`config.mk`:
```
export PLATFORM = ihp-sg13g2
export DESIGN_NAME = rf_wb_arbiter
export DESIGN_NICKNAME = d
export VERILOG_FILES = /design/src/rtl/rf_wb_arbiter.sv
export SDC_FILE = /design/constraint.sdc
export NUM_CORES = 1
export LEC_CHECK = 0
export BUFFER_PORTS_ARGS = -buffer_cell sg13g2_buf_2
export CORE_ASPECT_RATIO = 0.6
export CORE_UTILIZATION = 49
export DETAILED_ROUTE_END_ITERATION = 10
export PLACE_DENSITY = 0.81
export SLEW_MARGIN = 25
export SYNTH_ARGS = -nofsm -noshare
export SYNTH_HDL_FRONTEND = slang
export SYNTH_SLANG_ARGS = --single-unit
```
`constraint.sdc`:
```
create_clock -name clk -period 1.3 [get_ports clk]
set_clock_uncertainty 0.1 [all_clocks]
set_input_delay 0.13 -clock clk [delete_from_list [all_inputs] [get_ports clk]]
set_output_delay 0.13 -clock clk [all_outputs]
set_load 0.005 [all_outputs]
```
`src/rtl/rf_wb_arbiter.sv`:
```
// Writeback arbiter for the register-file write port: round-robin between ALU and load unit,
// registered write stage, and a pending-write scoreboard. Optional bypass: RF_WB_BYPASS_EN.
module rf_wb_arbiter #(
  parameter int unsigned XLEN = 32,
  parameter int unsigned NREG = 32
) (
  input  logic            clk,
  input  logic            rst_n,
  input  logic            req0_valid,
  input  logic [4:0]      req0_rd,
  input  logic [XLEN-1:0] req0_data,
  output logic            req0_ready,
  input  logic            req1_valid,
  input  logic [4:0]      req1_rd,
  input  logic [XLEN-1:0] req1_data,
  output logic            req1_ready,
  input  logic            iss_valid,
  input  logic [4:0]      iss_rd,
  output logic            rf_we,
  output logic [4:0]      rf_a3,
  output logic [XLEN-1:0] rf_wd3,
`ifdef RF_WB_BYPASS_EN
  input  logic [4:0]      byp_a1,
  input  logic [4:0]      byp_a2,
  output logic            byp_hit1,
  output logic            byp_hit2,
  output logic [XLEN-1:0] byp_data,
`endif
  output logic [NREG-1:0] busy
);

  logic            r_rr_last;  // index of the last nonzero grant
  logic            r_rf_we;
  logic [4:0]      r_rf_a3;
  logic [XLEN-1:0] r_rf_wd3;
  logic [NREG-1:0] r_busy;

  logic            w_nz0, w_nz1, w_gnt0, w_gnt1, w_acc;
  logic [4:0]      w_acc_rd;
  logic [XLEN-1:0] w_acc_data;
  logic            w_clr_en;
  logic [4:0]      w_clr_rd;
  logic [NREG-1:0] w_set, w_clr, w_busy_d;

  always_comb begin
    w_nz0 = req0_valid && (req0_rd != 5'd0);
    w_nz1 = req1_valid && (req1_rd != 5'd0);
    w_gnt0 = w_nz0 && (!w_nz1 || r_rr_last);
    w_gnt1 = w_nz1 && (!w_nz0 || !r_rr_last);
    // x0 writes are sunk immediately without consuming a grant
    req0_ready = (req0_valid && (req0_rd == 5'd0)) || w_gnt0;
    req1_ready = (req1_valid && (req1_rd == 5'd0)) || w_gnt1;
    w_acc      = w_gnt0 || w_gnt1;
    w_acc_rd   = w_gnt0 ? req0_rd : req1_rd;
    w_acc_data = w_gnt0 ? req0_data : req1_data;
  end

`ifdef RF_WB_BYPASS_EN
  assign w_clr_en = w_acc;
  assign w_clr_rd = w_acc_rd;
  assign byp_hit1 = r_rf_we && (r_rf_a3 != 5'd0) && (r_rf_a3 == byp_a1);
  assign byp_hit2 = r_rf_we && (r_rf_a3 != 5'd0) && (r_rf_a3 == byp_a2);
  assign byp_data = r_rf_wd3;
`else
  assign w_clr_en = r_rf_we;
  assign w_clr_rd = r_rf_a3;
`endif

  always_comb begin
    w_set = '0;
    w_clr = '0;
    if (iss_valid && (iss_rd != 5'd0)) w_set[iss_rd] = 1'b1;
    if (w_clr_en && (w_clr_rd != 5'd0)) w_clr[w_clr_rd] = 1'b1;
    // set after clear so a newer producer keeps the bit
    w_busy_d    = (r_busy & ~w_clr) | w_set;
    w_busy_d[0] = 1'b0;
  end

  always_ff @(posedge clk or negedge rst_n) begin
    if (!rst_n) begin
      r_rr_last <= 1'b1;
      r_rf_we   <= 1'b0;
      r_rf_a3   <= 5'd0;
      r_rf_wd3  <= '0;
      r_busy    <= '0;
    end else begin
      r_rf_we <= w_acc;
      if (w_acc) begin
        r_rf_a3   <= w_acc_rd;
        r_rf_wd3  <= w_acc_data;
        r_rr_last <= w_gnt1;
      end
      r_busy <= w_busy_d;
    end
  end

  assign rf_we  = r_rf_we;
  assign rf_a3  = r_rf_a3;
  assign rf_wd3 = r_rf_wd3;
  assign busy   = r_busy;

endmodule
```
Word level (Yosys, flattened, before mapping)
Index checks and enable logic that the tools add are counted.

Flip-flop bits (word level): 70. Input port bits: 84. Output and inout bits: 72. Logic and storage cells: 44.

Order comparisons: 4. Multiplexer cells: 8. Bitwise logic cells: 3. Reduce and logical (&&, ||, !) cells: 24.

Operators by type and width (count): $mux W32 (3); $and A32 B32 Y32 (1); $not A32 Y32 (1); $or A32 B32 Y32 (1); $reduce_bool A5 Y1 (4); $lt A5 B6 Y1 const B (2); $demux W1 S5 (2); $ge A5 B1 Y1 const B (2); $logic_and A1 B1 Y1 (10); $logic_not A5 Y1 (2); $logic_or A1 B1 Y1 (5); $mux W5 (1); $logic_not A1 Y1 (3); $mux W1 (2).

Depth between registers and ports, before layout
Gate-level depths: netlist of run 1.

Word-level depth: 8. Depth in mapped cells: 7. Mapped depth without buffers: 4.

Worst setup path after synthesis of run 1
OpenSTA, ideal clock, no wires.

Kind: input to register. From: input req0_rd[2]. To: register r_rf_wd3[18] (netlist: rf_wd3[18]). Setup time: 0.120 ns. Arrival: 0.835 ns. Required time: 1.080 ns. Slack: 0.245 ns. Stages: 6. Buffers on the path: 2. Cells stage by stage: or4_1 -> o21ai_1 -> buf_4 -> buf_8 -> nand3_1 -> nand3_1.

Cells in the longest elaborated chain, start to end: 6. Elaborated cells between the ends (all ways): 8. Those cells by class: mux (1); reduce/logical (7).

Ends and longest elaborated chain: start, declared (RTL line 10) `input logic [4:0] req0_rd,`; $reduce_bool A5 Y1 * (RTL line 46) `w_nz0 = req0_valid && (req0_rd != 5'd0);`; $logic_and A1 B1 Y1 * (RTL line 46); $logic_not A1 Y1 (RTL line 49) `w_gnt1 = w_nz1 && (!w_nz0 || !r_rr_last);`; $logic_or A1 B1 Y1 (RTL line 49); $logic_and A1 B1 Y1 (RTL line 49); $logic_or A1 B1 Y1 (RTL line 53) `w_acc = w_gnt0 || w_gnt1;`; end signal, assigned (RTL line 90) `r_rf_wd3 <= w_acc_data;`; end, declared (RTL line 35) `logic [XLEN-1:0] r_rf_wd3;`.

Mark *: on every way between the ends. The rest lies on a longest branch, timed or not. A chain may end at the register's enable or synchronous reset.

Worst setup path in the final report of run 1
From: register r_rr_last. To: output req0_ready.

Cells in the longest elaborated chain, start to end: 3.

Ends and longest elaborated chain: start, declared (RTL line 32) `logic r_rr_last;`; start signal, assigned (RTL line 91) `r_rr_last <= w_gnt1;`; $logic_or A1 B1 Y1 (RTL line 48) `w_gnt0 = w_nz0 && (!w_nz1 || r_rr_last);`; $logic_and A1 B1 Y1 (RTL line 48); $logic_or A1 B1 Y1 (RTL line 51) `req0_ready = (req0_valid && (req0_rd == 5'd0)) || w_gnt0;`; end, declared (RTL line 12) `output logic req0_ready,`.

No other way between the ends.

==> impl_metrics.toml, run 1 <==
[outcome]
status = "finished with violations"
violations = "fanout limit"

[power_and_ir_drop]
combPwrFrac_pct = 17.6
p_int_mw = 6.251
power.leakage_nw = 246.4
p_clk_share_pct = 33.1
peakVddDrop_uv = 10170
power.share.sequential_pct = 49.2
p_per_area_nw_per_um2 = 804.3
p_sw_share_pct = 21.28
total_power_mw = 7.941
power.switching_mw = 1.690

[drt]
vias_per_cell = 6.371
first_iter_violations = 304
drcViolationCount = 0
antenna_left = 0
vias = 4224
wl_metal2_mm = 10.14
drt-pass1-iter-count = 4
totalWireLength_mm = 20.42
dr_wl_metal3_mm = 9.008
route.metal4.wl_mm = 1.265
wl_per_cell_um = 30.80

[layout]
nNetsFinal = 739
syn_to_final_growth_pct = 59.54
drive_above_1_share_pct = 29.26
postLayoutCoreUtil_pct = 82.18
final_area_sq_um = 9874
num_antenna_cells = 0

[global_routing]
grt_max_degree = 17
grt_pass1_wl_mm = 30.42
grt_pass1_vias = 4237
grt_overflow = 0
antenna_found_initial = 0
grtUsageTotal_pct = 12.39

[worst_setup_path]
crit_top_cell = "o21ai_1"
critPathMaxFanout = 3
path_delay_family = "buffers and inverters"
critPathLaunchType = "register"
crit_required_ps = 1070
critPathCaptureType = "output pin"
crit_slowest_cell = "dfrbpq_2"
arrival_ps = 1030
critPathKind = "register to output pin"
crit_chain = "and2_1 -> o21ai_1 -> buf_8 -> o21ai_1 -> inv_1 -> buf_2"
critPathMaxStageDelay_ps = 200
cp.buffers_inverters = 3

[synth]
synthCells = 377
synth_top_cell_area_share_pct = 55.41
ys_ff_latch = 70
syn_avg_cell_area_sq_um = 16.42
synth_area_sq_um = 6189
yosysSeqAreaShare_pct = 55.41
yosysMostFrequentCell = "nand3_1"
ys.flop_type = "dfrbpq_1"
netlist_top_cells_count = "nand3_1, dfrbpq_1, o21ai_1"
yosysTopAreaCell = "dfrbpq_1"
synth_area_leaders = "dfrbpq_1, nand3_1, o21ai_1"
yosysUniqueCellTypes = 23
synth_warnings = 1
synth_nets = 461

[timing]
relSlewSlack_pct = 84.12
finalCritPeriodShare_pct = 96.56
max_freq_mhz = 796.6
finalHoldViolCount = 0
final.min_clock_period_ps = 1255
drv_fanout = 1
worst_pin_slew_ps = 398.3
setup_viol = 0
drv_slew = 0

[cts]
clkLatencyLatePin_ps = 290
cts.sinks = 70
root_buffer = "buf_8"
path_clk_slew_ps = 30
cts_tree = "done"
cts_buffers = 17
htreeDepth = 4
cts_buffer_depth = 2

[place]
dp_hpwl_mm = 13.80
io_buffers = 154
gp_congestion = 0.5918
place_area_sq_um = 7809

[floorplanning]
die_area_sq_um = 21980
die_h_um = 122.1
die_x_um = 180.1
core_area_sq_um = 12020
ios = 156
placementRows = 22
n_tap_cell = 0
start_util_pct = 51.51

[worst_hold_path]
hold_class = "primary input to register"

[job]
max-cap-violations = 0
area by class of cell:
type / count / area (sq um)
flip-flops and latches: 70 / 3431
repair buffers: 287 / 3143
multi-input cells: 272 / 2457
fillers: 395 / 2141
clock buffers: 17 / 749.3
clock inverters: 10 / 54.43
inverters: 6 / 32.66
tie cells: 1 / 7.258
stage by stage:
| step | TNS (ps) | setup slack (ps) | hold slack [ps] | cells |
|---|---|---|---|---|
| 2_1_floorplan | 0 | 244.5 | 127.0 | 377 |
| 3_3_place_gp | 0 | 64.06 | 182.3 | 558 |
| 3_5_place_dp | 0 | 12.56 | 186.1 | 558 |
| 4_1_cts | 0 | 68.34 | 1.211 | 661 |
| 5_1_grt | -25.52 | -17.76 | 3.580 | 663 |
| 6_report | 0 | 44.69 | 4.067 | 663 |
metal layers:
metal / part of all wire [%] / track usage [%] / vias up
Metal3: 44 / 19.18 / 234
Metal5: 0.029 / 0 / -
Metal4: 6.2 / 0.7205 / 2
Metal1: - / - / 1976
Metal2: 50 / 31.68 / 2012
path summary, 6_finish.rpt:
check / start / end / slack, ps / depth (start not counted)
worst max-delay path: r_rr_last$_DFFE_PN1P_ / req0_ready / 40 / 6
worst min-delay path: req1_data[31] / rf_wd3[31]$_DFFE_PN0P_ / 4 / 3
worst max register to register: r_rr_last$_DFFE_PN1P_ / rf_wd3[31]$_DFFE_PN0P_ / 70 / 7
worst min register to register: busy[9]$_DFF_PN0_ / busy[9]$_DFF_PN0_ / 190 / 2
max in group asynchronous: rst_n / rf_wd3[23]$_DFFE_PN0P_ / 740 / 3
min in group asynchronous: rst_n / busy[20]$_DFF_PN0_ / 90 / 2
cells in the final DEF (no fill, tap or decap), drive strengths merged:
cell type / netlist / routed
a21oi: 2 / 2
and2: 1 / 1
buf: 27 / 228
dfrbpq: 70 / 70
dlygate4sd3: 0 / 76
inv: 6 / 16
nand2: 14 / 14
nand2b: 10 / 10
nand3: 155 / 155
nand3b: 3 / 3
nand4: 1 / 1
nor2: 5 / 5
nor2b: 8 / 8
nor3: 1 / 1
nor4: 1 / 1
o21ai: 67 / 67
or2: 2 / 2
or3: 1 / 1
or4: 1 / 1
tielo: 1 / 1
what timing repair did:
action                     in CTS  in global routing
hold buffers                   76                  0
gates resized for setup         0                  2
setup endpoints to repair       0                  2
setup buffers                   0                  2
hold endpoints to repair       40                  0
sequential cells by signal, summed over array words and instances, names as in the netlist:
register and flops:
busy 31, rf_we 1, rf_wd3 32, rf_a3 5
r_rr_last 1
power by group through the flow:
stage | Sequential (mW) | Clock, mW | Combinational (mW)
4_1_cts | 3.90 | 2.63 | 1.38
3_3_place_gp | 3.90 | 0 | 1.19
5_1_grt | 3.95 | 2.74 | 1.53
3_5_place_dp | 3.92 | 0 | 1.22
2_1_floorplan | 3.88 | 0 | 0.443
6_report | 3.91 | 2.63 | 1.40
worst reg2reg max path, stage by stage, from the launching register on:
cell	delay, ps
dfrbpq_2	190
and2_1	80
o21ai_1	100
buf_8	130
buf_2	100
buf_1	160
nand3_1	160
nand3_1	80
kinds of logic (layout without fill, tap and decap cells):
family / count (synthesis) / after routing / synth area share (%)
buffers and inverters: 34 / 320 / 4.779
other: 1 / 1 / 0.1173
AND/OR/NAND/NOR: 203 / 203 / 29.58
flip-flops: 70 / 70 / 55.41
AO/OA/AOI/OAI: 69 / 69 / 10.11
Note: power is estimated with default switching activity, not from simulation.
==> run 2, diff against run 1 <==
CORE_MARGIN = 35   (was not set)
==> impl_metrics.toml, run 2 (same netlist as run 1, synthesis figures left out) <==
[outcome]
status = "finished with violations"
violations = "fanout limit"

[timing]
drv_slew = 0
final.min_clock_period_ps = 1291
finalCritPeriodShare_pct = 99.31
rsz0062_at_grt = "true"
setup_viol = 0
finalHoldViolCount = 0
relSlewSlack_pct = 84.04
worst_pin_slew_ps = 400.1
max_freq_mhz = 774.6
drv_fanout = 1

[power_and_ir_drop]
power.switching_mw = 1.757
p_sw_share_pct = 21.88
combPwrFrac_pct = 18.7
power.share.sequential_pct = 48.5
p_int_mw = 6.274
power.leakage_nw = 240.1
peakVddDrop_uv = 15190
p_per_area_nw_per_um2 = 801.0
p_clk_share_pct = 32.8

[layout]
drive_above_1_share_pct = 28.99
multi_input_area_sq_um = 2457
most-common-layout-cells = "buf_2, nand3_1, dlygate4sd3_1, dfrbpq_1, o21ai_1"
syn_to_final_growth_pct = 62.01
nFillCells = 406
postLayoutCoreUtil_pct = 83.17
layout_commonest_cell = "buf_2"
largest_reg_flops = 32
seqCellArea_sq_um = 3431
num_antenna_cells = 0
final_area_sq_um = 10030
nNetsFinal = 752

[floorplanning]
die_area_sq_um = 33780
die_x_um = 215.1
placementRows = 22
start_util_pct = 51.34
die_h_um = 157.1
core_area_sq_um = 12050
n_tap_cell = 0
ios = 156

[worst_hold_path]
hold_start = "iss_rd[2]"
holdPathStages = 3
hold_class = "primary input to register"
whs_endpoint = "busy[14]$_DFF_PN0_"

[drt]
antenna_left = 0
first_iter_violations = 431
wl_per_cell_um = 35.28
vias = 4325
vias_per_cell = 6.398
drt-pass1-iter-count = 5
totalWireLength_mm = 23.85
drcViolationCount = 0

[worst_setup_path]
reg2reg_slack_ps = 40
crit_top_cell = "o21ai_1"
rr_worst_depth = 7
critPathMaxStageDelay_ps = 200
critPathLaunchType = "register"
critPathMaxFanout = 5
critPathCaptureType = "output pin"
crit_chain = "and2_1 -> o21ai_1 -> buf_8 -> buf_16 -> o21ai_1 -> inv_1 -> buf_2"
arrival_ps = 1060
crit_slowest_cell = "dfrbpq_2"
r2r_end = "rf_wd3[31]$_DFFE_PN0P_"
r2r_start = "r_rr_last$_DFFE_PN1P_"
crit_required_ps = 1070
critPathKind = "register to output pin"

[global_routing]
antenna_found_initial = 0
grt_overflow = 0
grt_pass1_wl_mm = 32.18
grt_max_degree = 17
grt_pass1_vias = 4163
grtUsageTotal_pct = 8.698

[cts]
htreeDepth = 4
cts_buffers = 17
root_buffer = "buf_8"
cts.sinks = 70
path_clk_slew_ps = 30
cts_buffer_depth = 2
cts_tree = "done"
clkLatencyLatePin_ps = 290

[place]
gp_congestion = 0.5832
io_buffers = 154
dp_hpwl_mm = 16.73
place_area_sq_um = 7826

[job]
max-cap-violations = 0
[run 2: metrics by stage]
stage	total power, mW	worst slack (ps)	cells	hold slack [ps]	TNS (ps)
after CTS	8.006	0.8291	672	5.244	0
after global routing	8.298	-78.97	676	30.74	-361.9
after global placement	5.151	82.73	563	180.3	0
after detailed placement	5.196	26.64	563	185.8	0
after floorplan	4.321	244.5	377	127.0	0
final	8.031	8.976	676	31.29	0
[run 2: critical path, delay by kind of cell, from the launching register on]
family	cells	cell delay, ps
AOI/OAI and AO/OA	2	170
and+or+nand+nor	1	100
buffers and inverters	4	300
DFF	1	200
[run 2: worst max-delay path by stage]
stage                          start                     end  slack (ps)
5_1_grt        r_rr_last$_DFFE_PN1P_              req0_ready         -80
6_report       r_rr_last$_DFFE_PN1P_              req0_ready           9
3_5_place_dp              req1_rd[3]   rf_wd3[6]$_DFFE_PN0P_          30
4_1_cts        r_rr_last$_DFFE_PN1P_              req0_ready         0.8
3_3_place_gp              req0_rd[2]  rf_wd3[22]$_DFFE_PN0P_          80
2_1_floorplan             req0_rd[2]  rf_wd3[18]$_DFFE_PN0P_         240
[run 2: timing repair]
| item | CTS | global route |
|---|---|---|
| hold buffers | 80 | 4 |
| endpoints found under the hold margin | 44 | 4 |
| pin swaps | 1 | 2 |
| endpoints found under the setup margin | 1 | 25 |
| setup buffers | 2 | 4 |
| resized for setup | 3 | 6 |
[run 2: power groups by stage]
| stage | clock network (mW) | registers [mW] | logic (mW) |
|---|---|---|---|
| 2_1_floorplan | 0 | 3.88 | 0.443 |
| 3_3_place_gp | 0 | 3.89 | 1.26 |
| 3_5_place_dp | 0 | 3.90 | 1.29 |
| 4_1_cts | 2.64 | 3.89 | 1.48 |
| 5_1_grt | 2.73 | 3.93 | 1.64 |
| 6_report | 2.64 | 3.90 | 1.50 |
[run 2: per-layer routing]
metal	track usage, %	vias up	part of all wire (%)	wire [um]
Metal3	13.58	238	42	10130
Metal4	0.05229	8	5.7	1356
Metal2	22.09	2075	52	12320
Metal1	-	2004	-	-
Metal5	0	-	0.15	35
[run 2: layout make-up]
class | instances | share of cell area, %
clock buffer | 17 | 7.474
clock inverter | 10 | 0.5429
inverter | 6 | 0.3257
multi-input combinational | 272 | 24.50
sequential | 70 | 34.22
tie | 1 | 0.07238
timing repair buffer | 300 | 32.86
==> run 3, diff against run 2 <==
CORE_UTILIZATION = 45   (was 49)
PLACE_DENSITY = 0.75   (was 0.81)
TNS_END_PERCENT = 50   (was not set)
==> impl_metrics.toml, run 3 (same netlist as run 1, synthesis figures left out) <==
[outcome]
status = "finished with violations"
violations = "fanout limit"

[timing]
finalHoldViolCount = 0
final.min_clock_period_ps = 1287
relSlewSlack_pct = 88.23
final.setup.tns_ps = 0
drv_slew = 0
worst_pin_slew_ps = 295.0
setup_viol = 0
rsz0062_at_grt = "true"
drv_fanout = 1
max_freq_mhz = 777.1
finalCritPeriodShare_pct = 98.99

[layout]
final_area_sq_um = 9988
syn_to_final_growth_pct = 61.39
nNetsFinal = 752
nFillCells = 518
fin_cells = 676
most-common-layout-cells = "buf_2, nand3_1, dlygate4sd3_1, dfrbpq_1, o21ai_1"
largest_reg_flops = 32
num_antenna_cells = 0
layout_commonest_cell = "buf_2"
drive_above_1_share_pct = 29.14

[drt]
totalWireLength_mm = 22.85
drcViolationCount = 0
drt-pass1-iter-count = 4
wl_per_cell_um = 33.79
antenna_left = 0
vias_per_cell = 6.143
vias = 4153
first_iter_violations = 274

[worst_setup_path]
critPathKind = "register to register"
crit_chain = "nor2b_1 -> o21ai_1 -> buf_2 -> buf_1 -> nand3_1 -> dlygate4sd3_1 -> nand3_1"
arrival_ps = 1360
critPathCaptureType = "register"
crit_slowest_cell = "dlygate4sd3_1"
reg2reg_slack_ps = 10
crit_required_ps = 1370
critPathMaxStageDelay_ps = 380
crit_top_cell = "nand3_1"
rr_worst_depth = 7
r2r_start = "r_rr_last$_DFFE_PN1P_"
critPathMaxFanout = 6
critPathLaunchType = "register"
r2r_end = "rf_a3[0]$_DFFE_PN0P_"

[floorplanning]
placementRows = 23
die_h_um = 160.8
n_tap_cell = 0
die_x_um = 221.4
die_area_sq_um = 35610
start_util_pct = 47.08
ios = 156
core_area_sq_um = 13150

[worst_hold_path]
holdPathStages = 3
hold_start = "req0_rd[4]"
whs_endpoint = "rf_a3[4]$_DFFE_PN0P_"
hold_class = "primary input to register"

[cts]
root_buffer = "buf_8"
cts.sinks = 70
htreeDepth = 4
cts_buffer_depth = 2
cts_tree = "done"
clkLatencyLatePin_ps = 290
cts_buffers = 17
path_clk_slew_ps = 30

[global_routing]
grt_overflow = 0
grt_max_degree = 17
grt_pass1_wl_mm = 32.23
grt_pass1_vias = 4178
grtUsageTotal_pct = 8.199
antenna_found_initial = 0

[job]
max-cap-violations = 0

[power_and_ir_drop]
peakVddDrop_uv = 27090
power.leakage_nw = 304.6
p_per_area_nw_per_um2 = 798.0

[place]
dp.cells = 561
io_buffers = 154
dp_hpwl_mm = 17.03
gp_congestion = 0.5919
place_area_sq_um = 7796
## run 3: where the power goes
part           internal, mW  switching, mW  total [mW]
registers              3.67          0.227        3.89
clock network          1.86          0.761        2.62
logic                 0.738          0.718        1.46
## run 3: worst max-delay path by stage
stage / to / start / cells past startpoint
floorplan: rf_wd3[18]$_DFFE_PN0P_ / req0_rd[2] / 6
global placement: rf_wd3[25]$_DFFE_PN0P_ / req0_rd[2] / 7
detailed placement: rf_wd3[22]$_DFFE_PN0P_ / req0_rd[2] / 7
CTS: rf_wd3[15]$_DFFE_PN0P_ / r_rr_last$_DFFE_PN1P_ / 7
global route: req1_ready / r_rr_last$_DFFE_PN1P_ / 6
finish: rf_a3[0]$_DFFE_PN0P_ / r_rr_last$_DFFE_PN1P_ / 7
## run 3: layer usage
metal | vias to the layer above | global-route usage (%) | wire [um]
Metal4 | 10 | 0.3971 | 972
Metal1 | 2002 | - | -
Metal2 | 1961 | 19.57 | 11590
Metal5 | - | 0 | 44
Metal3 | 180 | 13.45 | 10240
## run 3: final cells by class
class	count	area, sq um	area share (%)
Sequential cell	70	3431	34.35
Tie cell	1	7.258	0.07266
Inverter	6	32.66	0.3270
Clock buffer	17	749.3	7.502
Timing Repair Buffer	300	3251	32.55
Multi-Input combinational cell	272	2462	24.65
Clock inverter	10	54.43	0.5450
## run 3: critical path, delay by kind of cell, from the launching register on
family	cells	cell delay (ps)
flip-flops	1	190
AND/OR/NAND/NOR	3	160
buffers and inverters	3	640
AO/OA/AOI/OAI	1	70
## run 3: what timing repair did
action	CTS	global route
hold buffers	81	1
setup buffers	1	8
setup endpoints to repair	1	18
gates resized for setup	1	9
pin swaps	0	3
endpoints found under the hold margin	44	1
## run 3: metrics by stage
stage	power (mW)	setup WS [ps]	hold WS, ps	util, %
after floorplan	4.321	244.5	127.0	-
after global placement	5.163	59.27	181.4	59.31
after detailed placement	5.212	17.69	183.1	59.31
after CTS	8.015	14.91	2.115	75.49
after global routing	8.291	-46.36	8.608	75.98
final	7.971	13.13	0.3192	75.98
